==> src/rtl/systolic_result_drain.sv <==
// Snapshots the systolic array's PE accumulators on compute_done and streams them out one word per beat.
// Optional build macro DRAIN_ROW_MAJOR_EN selects row-major stream order; the default order is column-major.
module systolic_result_drain #(
  parameter int out_word_size = 24,
  parameter int num_row       = 4,
  parameter int num_col       = 2,
  localparam int N            = num_row * num_col,
  localparam int IW           = (N > 1) ? $clog2(N) : 1
) (
  input  logic                     clk,
  input  logic                     reset,
  input  logic                     compute_done,
  input  logic [0:N*out_word_size-1] pe_register_vals,
  input  logic [out_word_size-1:0] cycles_count,
  output logic [out_word_size-1:0] out_data,
  output logic                     out_valid,
  input  logic                     out_ready,
  output logic                     out_last,
  output logic [IW-1:0]            out_index,
  output logic                     busy,
  output logic                     drain_done,
  output logic                     overflow,
  output logic [out_word_size-1:0] tile_cycles
);

  typedef enum logic [1:0] {IDLE, STREAM, DONE} state_t;

  localparam logic [IW-1:0] K_LAST = IW'(N - 1);

  state_t                   state_q, state_d;
  logic [IW-1:0]            k_q, k_d;
  logic                     done_d;
  logic [out_word_size-1:0] snap_q [N];
  logic                     start;
  logic [IW-1:0]            sel;

  // Maps stream position k to the PE whose word goes out at that position.
  function automatic int pe_of(input int k);
`ifdef DRAIN_ROW_MAJOR_EN
    return k;
`else
    return (k % num_row) * num_col + (k / num_row);
`endif
  endfunction

  assign start = compute_done & ~done_d;
  assign sel   = IW'(pe_of(int'(k_q)));

  // NOTE: every signal gets a default before the case so no path can leave it unassigned and infer a latch.
  always_comb begin
    state_d    = state_q;
    k_d        = k_q;
    out_valid  = 1'b0;
    out_last   = 1'b0;
    out_index  = '0;
    out_data   = '0;
    busy       = 1'b0;
    drain_done = 1'b0;
    case (state_q)
      IDLE: begin
        if (start) begin
          state_d = STREAM;
          k_d     = '0;
        end
      end
      STREAM: begin
        out_valid = 1'b1;
        busy      = 1'b1;
        out_index = k_q;
        out_data  = snap_q[sel];
        out_last  = (k_q == K_LAST);
        if (out_ready) begin
          if (k_q == K_LAST) state_d = DONE;
          else               k_d     = k_q + 1'b1;
        end
      end
      DONE: begin
        drain_done = 1'b1;
        state_d    = IDLE;
      end
      default: state_d = IDLE;
    endcase
  end

  // NOTE: state is updated with non-blocking assignments so every register samples pre-edge values.
  always_ff @(posedge clk or negedge reset) begin
    if (!reset) begin
      state_q     <= IDLE;
      k_q         <= '0;
      done_d      <= 1'b0;
      overflow    <= 1'b0;
      tile_cycles <= '0;
      // NOTE: the snapshot buffer is reset too, so a stream can never expose stale data from before reset.
      for (int p = 0; p < N; p++) snap_q[p] <= '0;
    end else begin
      state_q <= state_d;
      k_q     <= k_d;
      done_d  <= compute_done;
      if (start) begin
        if (state_q == IDLE) begin
          tile_cycles <= cycles_count;
          for (int p = 0; p < N; p++)
            snap_q[p] <= pe_register_vals[p*out_word_size +: out_word_size];
        end else begin
          // A tile arriving while the previous one is still draining is dropped.
          overflow <= 1'b1;
        end
      end
    end
  end

endmodule

==> config.mk <==
export PLATFORM = asap7
export DESIGN_NAME = systolic_result_drain
export DESIGN_NICKNAME = d
export VERILOG_FILES = /design/src/rtl/systolic_result_drain.sv
export SDC_FILE = /design/constraint.sdc
export NUM_CORES = 1
export LEC_CHECK = 0
export ABC_AREA = 1
export BUFFER_PORTS_ARGS = -buffer_cell BUFx2_ASAP7_75t_R
export CAP_MARGIN = 10
export CORE_MARGIN = 2
export CORE_UTILIZATION = 50
export CORNER = TC
export CTS_CLUSTER_SIZE = 30
export DETAILED_ROUTE_END_ITERATION = 12
export HOLD_SLACK_MARGIN = 8.0
export PLACE_DENSITY = 0.74
export SKIP_CTS_REPAIR_TIMING = 1
export SLEW_MARGIN = 40
export SYNTH_ARGS = -nofsm -noshare
export SYNTH_HDL_FRONTEND = slang
export SYNTH_SLANG_ARGS = --single-unit
==> constraint.sdc <==
# times in ps, capacitances in fF
create_clock -name clk -period 313 [get_ports clk]
set_input_delay 15.65 -clock clk [delete_from_list [all_inputs] [get_ports clk]]
set_output_delay 15.65 -clock clk [all_outputs]
set_load 5 [all_outputs]
* Yosys cells after proc, flatten, opt, wreduce, memory -nomap -nowiden
Index checks and enable logic that the tools add are counted.
Storage, ports and cells: register bits 223, input port bits 220, output and inout bits 56, word-level logic and storage cells 49
Operators by class: add/sub/neg operators 2, order comparisons 1, eq/ne operators 7, multiplexer cells 16, bitwise gates (word level) 4, reduce and logical (&&, ||, !) cells 6
Operator list (count):
- 24-bit binary-select mux with 3-bit select | 1
- 24-bit two-way mux | 3
- 3-bit two-way mux | 4
- 2-bit inequality test (second input constant) | 4
- 2-bit two-way mux | 3
- 3-bit case mux with 2 select lines | 1
- 4-bit >= comparator (second input constant) | 1
- 3-bit NOT with 4-bit output | 1
- 2-bit case mux with 2 select lines | 1
- 2-bit AND reduction | 2
- 4-bit AND reduction | 1
- 3-bit by 1-bit adder with 3-bit output | 1
- 3-bit by 1-bit adder with 3-bit output (second input constant) | 1
- 3-bit equality test (second input constant) | 1
- 1-bit two-way mux | 3
- 3-bit AND reduction | 1
- 2-bit by 1-bit equality test with 1-bit output (second input constant) | 1
- 2-bit equality test (second input constant) | 1
- 2-bit logical NOT | 1
- 1-bit NOT | 2
- 2-bit nonzero test | 1
- 1-bit bitwise AND | 1

* Depth between registers and ports, before layout
Gate-level depths: netlist (run 1).
depth after elaboration 6, mapped depth 8

* Worst setup path before layout (run 1)
No wires, ideal clock.
kind flip-flop to output port, from reg k_q[0], to out out_data[17], data arrival time 232.3 ps, data required time 297.4 ps, slack 65.0 ps, cell stages (with the launch flop) 8, buffers on the path 2, cell sequence DFFASRHQNx1 -> BUFx3 -> INVx1 -> BUFx3 -> AO21x1 -> AOI21x1 -> OAI21x1 -> AOI21x1
On the way: word-level cells in the longest chain between the ends 6
Ends and longest elaborated chain:
- from (decl) | RTL line 31 | logic [IW-1:0] k_q, k_d;
- from (signal assigned) | RTL line 97 | k_q <= k_d;
- 3-bit by 1-bit adder with 3-bit output | RTL line 42 | return (k % num_row) * num_col + (k / num_row);
- 3-bit NOT with 4-bit output (implied by the code) | RTL line 70 | out_data = snap_q[sel];
- 24-bit binary-select mux with 3-bit select | RTL line 70
- 24-bit two-way mux (implied by the code) (2 in a row) | RTL line 70
- 24-bit two-way mux | RTL line 59 | case (state_q)
- to (decl) | RTL line 15 | output logic [out_word_size-1:0] out_data,
No other way between the ends. The select of a mux whose other input is x is not followed.

* Final worst setup path (run 1)
from reg k_q[2], to out out_data[6]
The elaborated chain is that of the path after synthesis.

==> results.toml, run 1 <==
[outcome]
status = "complete, but fails checks"
violations = "negative hold slack, negative setup slack"

[power]
power.density_nw_per_um2 = 22700
vdd_ir_drop_max_uv = 5880
finalPower_uw = 5330
p_leak_uw = 0.160

[routing]
vias_per_cell = 6.68
routedWlPerCell_um = 2.41
vias = 13900
ant_nets = 0
first_pass_iters = 4
wl_mm = 5.01
drtIter0Drc = 403
drc = 0

[clocking]
clk_latency_ps = 100
cts_max_level = 1
clkTransAtPathRegs_ps = 16
cts_tree = "built"
cts_root_buffer = "BUFx4"
numCtsBuffers = 28
clock-sinks = 223
clockBufferDepth = 3

[worst_setup_path]
r2r_cells = 7
path_class = "reg -> out"
r2r_start = "state_q[1]$_DFFE_PN0P_"
start_kind = "flip-flop"
crit_fanout = 49
cp-startpoint = "k_q[2]$_DFFE_PN0P_"
crit_required_ps = 297
cpPeakStageDelay_ps = 66
cp_top_family = "compound AO/OA/AOI/OAI gates"
crit_path_end_kind = "output pin"
critPathMostFrequentCell = "AOI21x1"
critPathSlowestCell = "DFFASRHQNx1"
cp.arrival_ps = 372
cp_cell_sequence = "BUFx3, BUFx24, AO21x1, AOI21x1, OAI21x1, AOI21x1, BUFx2"
worst-path-buf-inv = 3
crit_cells = 7

[timing]
hold_viol = 223
slew_viol_final = 0
fin_skew_ps = 6.03
rsz0062_at_grt = "yes"
max_freq_mhz = 2580
slew_headroom_pct = 58.6
setup_slack_ps = -74.2
finalSetupViolations = 27
tightest_slew_ps = 133
fin_crit_sh_pct = 124
period_minus_slack_ps = 387
hold_ws_ps = -64.9

[synthesis]
synthTopCellsByArea = "DFFASRHQNx1, AO21x1, NOR2x1, AOI21x1, AOI211x1"
synth_area_sq_um = 165
post-synth-top-count-cell = "AO21x1"
synth.distinct_cells = 23
synth_top_area_share_pct = 51.3
ys_async_sr_fraction_pct = 100
syn_avg_cell_area_sq_um = 0.154
synth_top_area_cell = "DFFASRHQNx1"
yosysSeqAreaShare_pct = 51.3
yosysWarningCount = 1
ys_dominant_reg_cell = "DFFASRHQNx1"
syn_inst = 1071
ys_seq_elements = 223
yosys-top-cells-count = "AO21x1, DFFASRHQNx1, NOR2x1"

[floorplan]
num_rows = 66
die_w_um = 22.2
die_height_um = 22.2
pin_count = 276
core_area_sq_um = 322
initial_core_util_pct = 51.1
die_area_sq_um = 491

[placed_design]
dp_cells = 1664
hpwl_mm = 3.53
dp_slack_ps = 27.9
port_buffers = 275
dpl_cell_area_sq_um = 198
gp_congestion = 0.581

[layout]
final_layout_size_suffix_gt1_share_pct = 40.0
final_nets = 2148
area_growth_pct = 42.3
diodes = 0
instances_no_fill = 2080
postLayoutCellArea_sq_um = 234

[global_route]
grt_pass1_wl_mm = 6.63
grt_pass1_vias = 10900
grt_max_degree = 98
grtUsageTotal_pct = 10.9
grt_overflow = 0

[min_path]
hold_class = "in -> reg"
hold_start = "pe_register_vals[101]"
hold_path_depth = 2

[flow_run]
cap_violations = 0
-- layout make-up --
type	count	area (sq um)
timing repair buffer	690	55.1
inverter	35	1.69
sequential	223	84.5
clock inverter	2	0.190
clock buffer	48	7.90
multi-input combinational	727	71.4
fill	1543	87.9
tap	132	3.85
tie	223	9.75
-- path summary, 6_finish.rpt --
| check | end | slack, ps |
|---|---|---|
| max | out_data[6] | -74 |
| min | snap_q[90]$_DFFE_PN0P_ | -65 |
| max reg2reg | snap_q[184]$_DFFE_PN0P_ | 21 |
| min reg2reg | overflow$_DFFE_PN0P_ | 70 |
| max in group asynchronous | k_q[0]$_DFFE_PN0P_ | 138 |
| min in group asynchronous | snap_q[8]$_DFFE_PN0P_ | 21 |
-- through the flow --
stage | utilization, % | TNS (ps)
after CTS | 63.9 | -1856
after global routing | 72.7 | -2020
after global placement | 61.1 | 0
after floorplan | - | 0
final | 72.7 | -1549
after detailed placement | 61.4 | 0
-- routing by layer --
| metal | global-route usage (%) | wire length, um | vias to the layer above |
|---|---|---|---|
| M1 | - | - | 5074 |
| M2 | 24.2 | 1620 | 7465 |
| M3 | 20.5 | 2430 | 1127 |
| M4 | 4.35 | 629 | 222 |
| M5 | 4.69 | 332 | 6 |
| M6 | 0 | 0 | 2 |
| M7 | 0 | 0 | - |
-- report_power, final --
| group | switching, uW | internal, uW | total (uW) |
|---|---|---|---|
| Clock | 315 | 485 | 800 |
| Combinational | 1430 | 1280 | 2710 |
| Sequential | 388 | 1430 | 1820 |
-- registers in the layout, indices dropped and copies added (netlist names) --
| name | flops |
|---|---|
| snap_q | 192 |
| tile_cycles | 24 |
| k_q | 3 |
| state_q | 2 |
| done_d | 1 |
| overflow | 1 |
-- placed cells by master, fill, tap and decap left out, drive strengths merged --
| master | instances |
|---|---|
| AND2 | 30 |
| AOI22 | 19 |
| NAND3 | 3 |
| NAND2 | 51 |
| INV | 37 |
| OAI21 | 26 |
| DFFASRHQN | 223 |
| TIEHI | 223 |
| AO21 | 242 |
| NOR3 | 2 |
| BUF | 738 |
| AOI21 | 97 |
| NOR2 | 221 |
| AND3 | 7 |
| AOI211 | 29 |
-- kinds of logic after synthesis --
| family | count (synthesis) | synth area share [%] |
|---|---|---|
| buffers and inverters | 120 | 5.31 |
| AOI/OAI and AO/OA | 413 | 26.3 |
| other | 1 | 0.0265 |
| DFF | 223 | 51.3 |
| and+or+nand+nor | 314 | 17.0 |
No activity file was read; power rests on OpenSTA's default activity.
==> run 2, diff against run 1 <==
==> constraint.sdc (replaced) <==
# times in ps, capacitances in fF
create_clock -name clk -period 380 [get_ports clk]
set_input_delay 19 -clock clk [delete_from_list [all_inputs] [get_ports clk]]
set_output_delay 19 -clock clk [all_outputs]
set_load 5 [all_outputs]
==> run 2 against run 1 <==
Compared with the run above:
- the run still ends with negative hold slack, negative setup slack unresolved
- power fell by 16%
- combinational power fell by 11%
- first-iteration DRC count fell by 0.25%
- die area did not move
- global-route usage fell by 0.053 points
- non-clock buffer count rose by 9
- design area rose by 0.83%
- worst hold slack improved by 4.2 ps
- sequential power fell by 18%
- register-to-register slack improved by 2 ps
- setup slack improved by 68 ps
- critical path type unchanged
==> results.toml, run 2 (synthesis results as in run 1) <==
[timing]
max_freq_mhz = 2590
fin_crit_sh_pct = 102
slew_viol_final = 0
fin_skew_ps = 7.99
period_minus_slack_ps = 386
setup_tns_ps = -52.8
setup_slack_ps = -6.07
finalSetupViolations = 18
hold_ws_ps = -60.7
tightest_slew_ps = 171
hold_viol = 222
slew_headroom_pct = 46.6
rsz0062_at_grt = "yes"

[layout]
seq_area_sq_um = 84.5
diodes = 0
layout_commonest_cell = "BUFx2"
reg_top3 = "snap_q (192), tile_cycles (24), k_q (3)"
fillCellCount = 1522
multi_input_area_sq_um = 72.0
final_cell_mix = "BUFx2, AO21x1, DFFASRHQNx1, TIEHIx1, NOR2x1"
final_nets = 2159
area_growth_pct = 43.5
final_util_pct = 73.3
postLayoutCellArea_sq_um = 236
largest-register = "snap_q"
largest_reg_flops = 192
final_layout_size_suffix_gt1_share_pct = 40.3

[floorplan]
die_height_um = 22.2
core_area_sq_um = 322
die_w_um = 22.2
num_rows = 66
die_area_sq_um = 491
initial_core_util_pct = 51.1
pin_count = 276

[clocking]
numCtsBuffers = 28
clock-sinks = 223
cts_tree = "built"
clk_latency_ps = 101
clkTransAtPathRegs_ps = 15
clockBufferDepth = 3
cts_max_level = 1
cts_root_buffer = "BUFx4"

[power]
power.internal_uw = 2690
power.density_nw_per_um2 = 19000
pwr-share-seq_pct = 33.4
net-switching-power_uw = 1800
p_leak_uw = 0.163
power_frac_clock_pct = 13.1
vdd_ir_drop_max_uv = 4860
power_switching_share_pct = 40.0
power_frac_comb_pct = 53.4

[placed_design]
hpwl_mm = 3.46
dpl_cell_area_sq_um = 196
port_buffers = 275
gp_congestion = 0.591

[global_route]
grtUsageTotal_pct = 10.8
grt_max_degree = 98
grt_pass1_vias = 10900
grt_overflow = 0
grt_pass1_wl_mm = 6.58

[routing]
wl_m3_mm = 2.56
wl_mm = 5.22
wl_m4_um = 728
vias = 14200
routedWlPerCell_um = 2.50
m2_length_mm = 1.59
vias_per_cell = 6.80
drc = 0
drtIter0Drc = 402
ant_nets = 0
first_pass_iters = 4

[outcome]
status = "complete, but fails checks"
violations = "negative hold slack, negative setup slack"

[worst_setup_path]
r2r_cells = 8
crit_fanout = 24
r2r_start = "state_q[1]$_DFFE_PN0P_"
path_class = "reg -> out"
start_kind = "flip-flop"
crit_required_ps = 361
crit_path_end_kind = "output pin"
worstReg2RegEnd = "snap_q[182]$_DFFE_PN0P_"
ff2ff_setup_slack_ps = 23
cp.arrival_ps = 367

[min_path]
hold_start = "pe_register_vals[179]"
hold_class = "in -> reg"
hold_path_depth = 2
hold_end = "snap_q[12]$_DFFE_PN0P_"

[flow_run]
cap_violations = 0
==> run 2: changes by cell type in the layout (fill, tap and decap cells not counted), sizes merged <==
cell	delta
BUF	+7
==> run 2: through the flow <==
stage | cells | total power [uW] | hold slack (ps) | setup WS [ps]
6_report | 2087 | 4490 | -60.7 | -6.07
5_1_grt | 2087 | 4630 | -66.0 | -22.7
4_1_cts | 1696 | 3990 | -94.0 | -37.3
3_5_place_dp | 1650 | 3410 | 14.4 | 72.1
3_3_place_gp | 1648 | 3390 | 27.3 | 71.8
2_1_floorplan | 1293 | 3010 | -2.16 | 129
==> run 2: cell type report <==
cell class / instances / share of cell area (%)
sequential: 223 / 35.8
multi-input combinational: 727 / 30.5
timing repair buffer: 699 / 24.3
tie: 223 / 4.13
clock buffer: 46 / 2.95
tap: 132 / 1.63
inverter: 35 / 0.709
timing repair inverter: 2 / 0.0864
==> run 2: critical path, stage by stage (launching register included) <==
cell	delay (ps)
DFFASRHQNx1	80
BUFx6f	33
BUFx12f	21
BUFx10	33
NAND2x1	23
AOI22x1	18
AOI21x1	20
BUFx3	32
==> run 2: worst max-delay path by stage <==
stage,from,to,slack (ps),cells after the start
floorplan,k_q[0]$_DFFE_PN0P_,out_data[17],129,7
global placement,k_q[2]$_DFFE_PN0P_,out_data[1],72,6
detailed placement,state_q[1]$_DFFE_PN0P_,out_data[8],72,6
CTS,state_q[1]$_DFFE_PN0P_,out_data[8],-37,6
global route,k_q[2]$_DFFE_PN0P_,out_data[8],-23,7
finish,k_q[2]$_DFFE_PN0P_,out_data[8],-6,7
==> run 2: layer usage <==
metal	vias up	GRT usage, %	share of wire [%]
M1	5092	-	-
M2	7647	23.6	30
M3	1206	20.4	49
M4	235	4.30	14
M5	2	5.14	6.6
M6	0	0	0
M7	-	0	0
==> run 2: power by group through the flow <==
stage	Sequential (uW)	Combinational (uW)	Clock [uW]
final	1500	2400	589
after global routing	1520	2500	613
after floorplan	1440	1570	0
after CTS	1490	1910	587
after global placement	1500	1890	0
after detailed placement	1500	1910	0
==> run 3, diff against run 2 <==
--- a/config.mk
+++ b/config.mk
@@ -5,7 +5,6 @@
 export SDC_FILE = /design/constraint.sdc
 export NUM_CORES = 1
 export LEC_CHECK = 0
-export ABC_AREA = 1
 export BUFFER_PORTS_ARGS = -buffer_cell BUFx2_ASAP7_75t_R
 export CAP_MARGIN = 10
 export CORE_MARGIN = 2
==> run 3 against run 2 <==
Compared with the run above:
- the flow finishes with violations (negative hold slack)
- first-iteration DRC count shrank 17%
- sequential share of layout area grew 1.1 points
- final cell count shrank 1.9%
- setup slack gained 10 ps
- combinational power barely moved
- clock skew increased by 1.7 ps
- power decreased by 1.3%
- critical path depth is 2 lower
- worst hold slack improved by 1.1 ps
- die area shrank 1.7%
- critical path type unchanged
- largest cell class unchanged
==> results.toml, run 3 <==
[routing]
first_pass_iters = 4
wl_mm = 4.72
vias = 13700
ant_nets = 0
vias_per_cell = 6.69
routedWlPerCell_um = 2.31
drc = 0
drtIter0Drc = 334

[global_route]
m4_usage_pct = 4.55
grt-busiest-layer = "M2"
grtUsagem2_pct = 20.6
m3_usage_pct = 18.9
grt_pass1_wl_mm = 6.15
grt_pass1_vias = 10900
grtUsageTotal_pct = 10.0
grt_max_degree = 79
grt_overflow = 0

[synthesis]
syn_avg_cell_area_sq_um = 0.152
yosys-top-cells-count = "DFFASRHQNx1, AO21x1, NAND2x1"
synth_area_sq_um = 161
post-synth-top-count-cell = "DFFASRHQNx1"
synth.distinct_cells = 23
synth_top_area_share_pct = 52.4
ys_dominant_reg_cell = "DFFASRHQNx1"
synth_top_area_cell = "DFFASRHQNx1"
synthTopCellsByArea = "DFFASRHQNx1, AO21x1, NAND2x1, NOR2x1, AO33x2"
yosysSeqAreaShare_pct = 52.4
yosysWarningCount = 1
ys_seq_elements = 223
syn_inst = 1059
ys_async_sr_fraction_pct = 100

[worst_setup_path]
crit_fanout = 24
r2r_start = "state_q[1]$_DFFE_PN0P_"
crit_path_end_kind = "output pin"
start_kind = "flip-flop"
cp-startpoint = "k_q[1]$_DFFE_PN0P_"
crit_required_ps = 361
cp.arrival_ps = 357
path_class = "reg -> out"

[placed_design]
port_buffers = 275
dpl_cell_area_sq_um = 190
dp_cells = 1635
hpwl_mm = 3.11
dp_slack_ps = 60.3
gp_congestion = 0.586

[clocking]
numCtsBuffers = 27
clock-sinks = 223
clkTransAtPathRegs_ps = 16
clockBufferDepth = 3
cts_max_level = 1
clk_latency_ps = 100
cts_root_buffer = "BUFx4"
cts_tree = "built"

[timing]
tightest_slew_ps = 155
setup_tns_ps = 0
fin_skew_ps = 9.70
hold_ws_ps = -59.6
hold_viol = 223
slew_viol_final = 0
period_minus_slack_ps = 376
finalSetupViolations = 0
slew_headroom_pct = 51.5
fin_crit_sh_pct = 98.8
max_freq_mhz = 2660
rsz0062_at_grt = "yes"
setup_slack_ps = 4.41

[layout]
postLayoutCellArea_sq_um = 230
reg_top3 = "snap_q (192), tile_cycles (24), k_q (3)"
final_util_pct = 73.2
diodes = 0
final_nets = 2122
final_cell_mix = "BUFx2, DFFASRHQNx1, TIEHIx1"
final_layout_size_suffix_gt1_share_pct = 44.3
layout_commonest_cell = "BUFx2"
largest-register = "snap_q"
largest_reg_flops = 192
area_growth_pct = 42.4
instances_no_fill = 2048
fillCellCount = 1513

[floorplan]
die_height_um = 22.0
num_rows = 65
die_area_sq_um = 482
die_w_um = 22.0
initial_core_util_pct = 51.4
core_area_sq_um = 314
pin_count = 276

[power]
p_leak_uw = 0.159
power_switching_share_pct = 38.1
vdd_ir_drop_max_uv = 5030
net-switching-power_uw = 1690
power_frac_clock_pct = 13.3
power_frac_comb_pct = 53.4
pwr-share-seq_pct = 33.3
power.internal_uw = 2740
power.density_nw_per_um2 = 19300

[outcome]
status = "complete, but fails checks"
violations = "negative hold slack"

[min_path]
hold_class = "in -> reg"
hold_start = "pe_register_vals[177]"

[flow_run]
cap_violations = 0
run 3: cell families after synthesis:
group	count (synthesis)	share of synthesized area, %
flip-flops	223	52.4
buffers and inverters	113	6.08
other	1	0.0271
AO/OA/AOI/OAI	298	18.3
AND/OR/NAND/NOR	424	23.1
run 3: power by group through the flow:
stage,Sequential [uW],Clock (uW),Combinational (uW)
finish,1480,588,2370
global route,1490,612,2460
CTS,1460,588,1880
detailed placement,1480,0,1870
global placement,1470,0,1830
floorplan,1440,0,1550
run 3: area by class of cell:
cell class / count / area (sq um) / area share, %
clock inverter: 1 / 0.0729 / 0.0317
timing repair buffer: 670 / 54.2 / 23.6
inverter: 32 / 1.72 / 0.749
clock buffer: 44 / 6.93 / 3.02
tap: 130 / 3.79 / 1.65
multi-input combinational: 724 / 68.5 / 29.8
sequential: 223 / 84.5 / 36.8
tie: 223 / 9.75 / 4.25
timing repair inverter: 1 / 0.102 / 0.0444
run 3: per-stage QoR:
stage,power [uW],hold slack [ps]
after floorplan,2990,-2.16
after global placement,3310,22.3
after detailed placement,3340,22.8
after CTS,3930,-84.4
after global routing,4560,-65.2
final,4430,-59.6
run 3: routing by layer:
layer / part of all wire (%) / wire [um]
M7: 0 / 0
M5: 6.4 / 301
M4: 14 / 662
M2: 31 / 1450
M6: 0 / 0
M3: 49 / 2310
run 3: final timing paths:
kind,to,slack (ps),cells after the start
setup / recovery,out_data[2],4,5
hold / removal,snap_q[14]$_DFFE_PN0P_,-60,2
setup reg to reg,snap_q[191]$_DFFE_PN0P_,20,5
hold reg to reg,overflow$_DFFE_PN0P_,56,1
max in group asynchronous,snap_q[4]$_DFFE_PN0P_,230,7
min in group asynchronous,snap_q[43]$_DFFE_PN0P_,17,6
run 3: worst max-delay path, cell delays in order, from the launching register on:
cell and delay, ps:
DFFASRHQNx1 77, BUFx3 33, AND2x6 34, AO33x2 52, OA21x2 28, BUFx4f 23
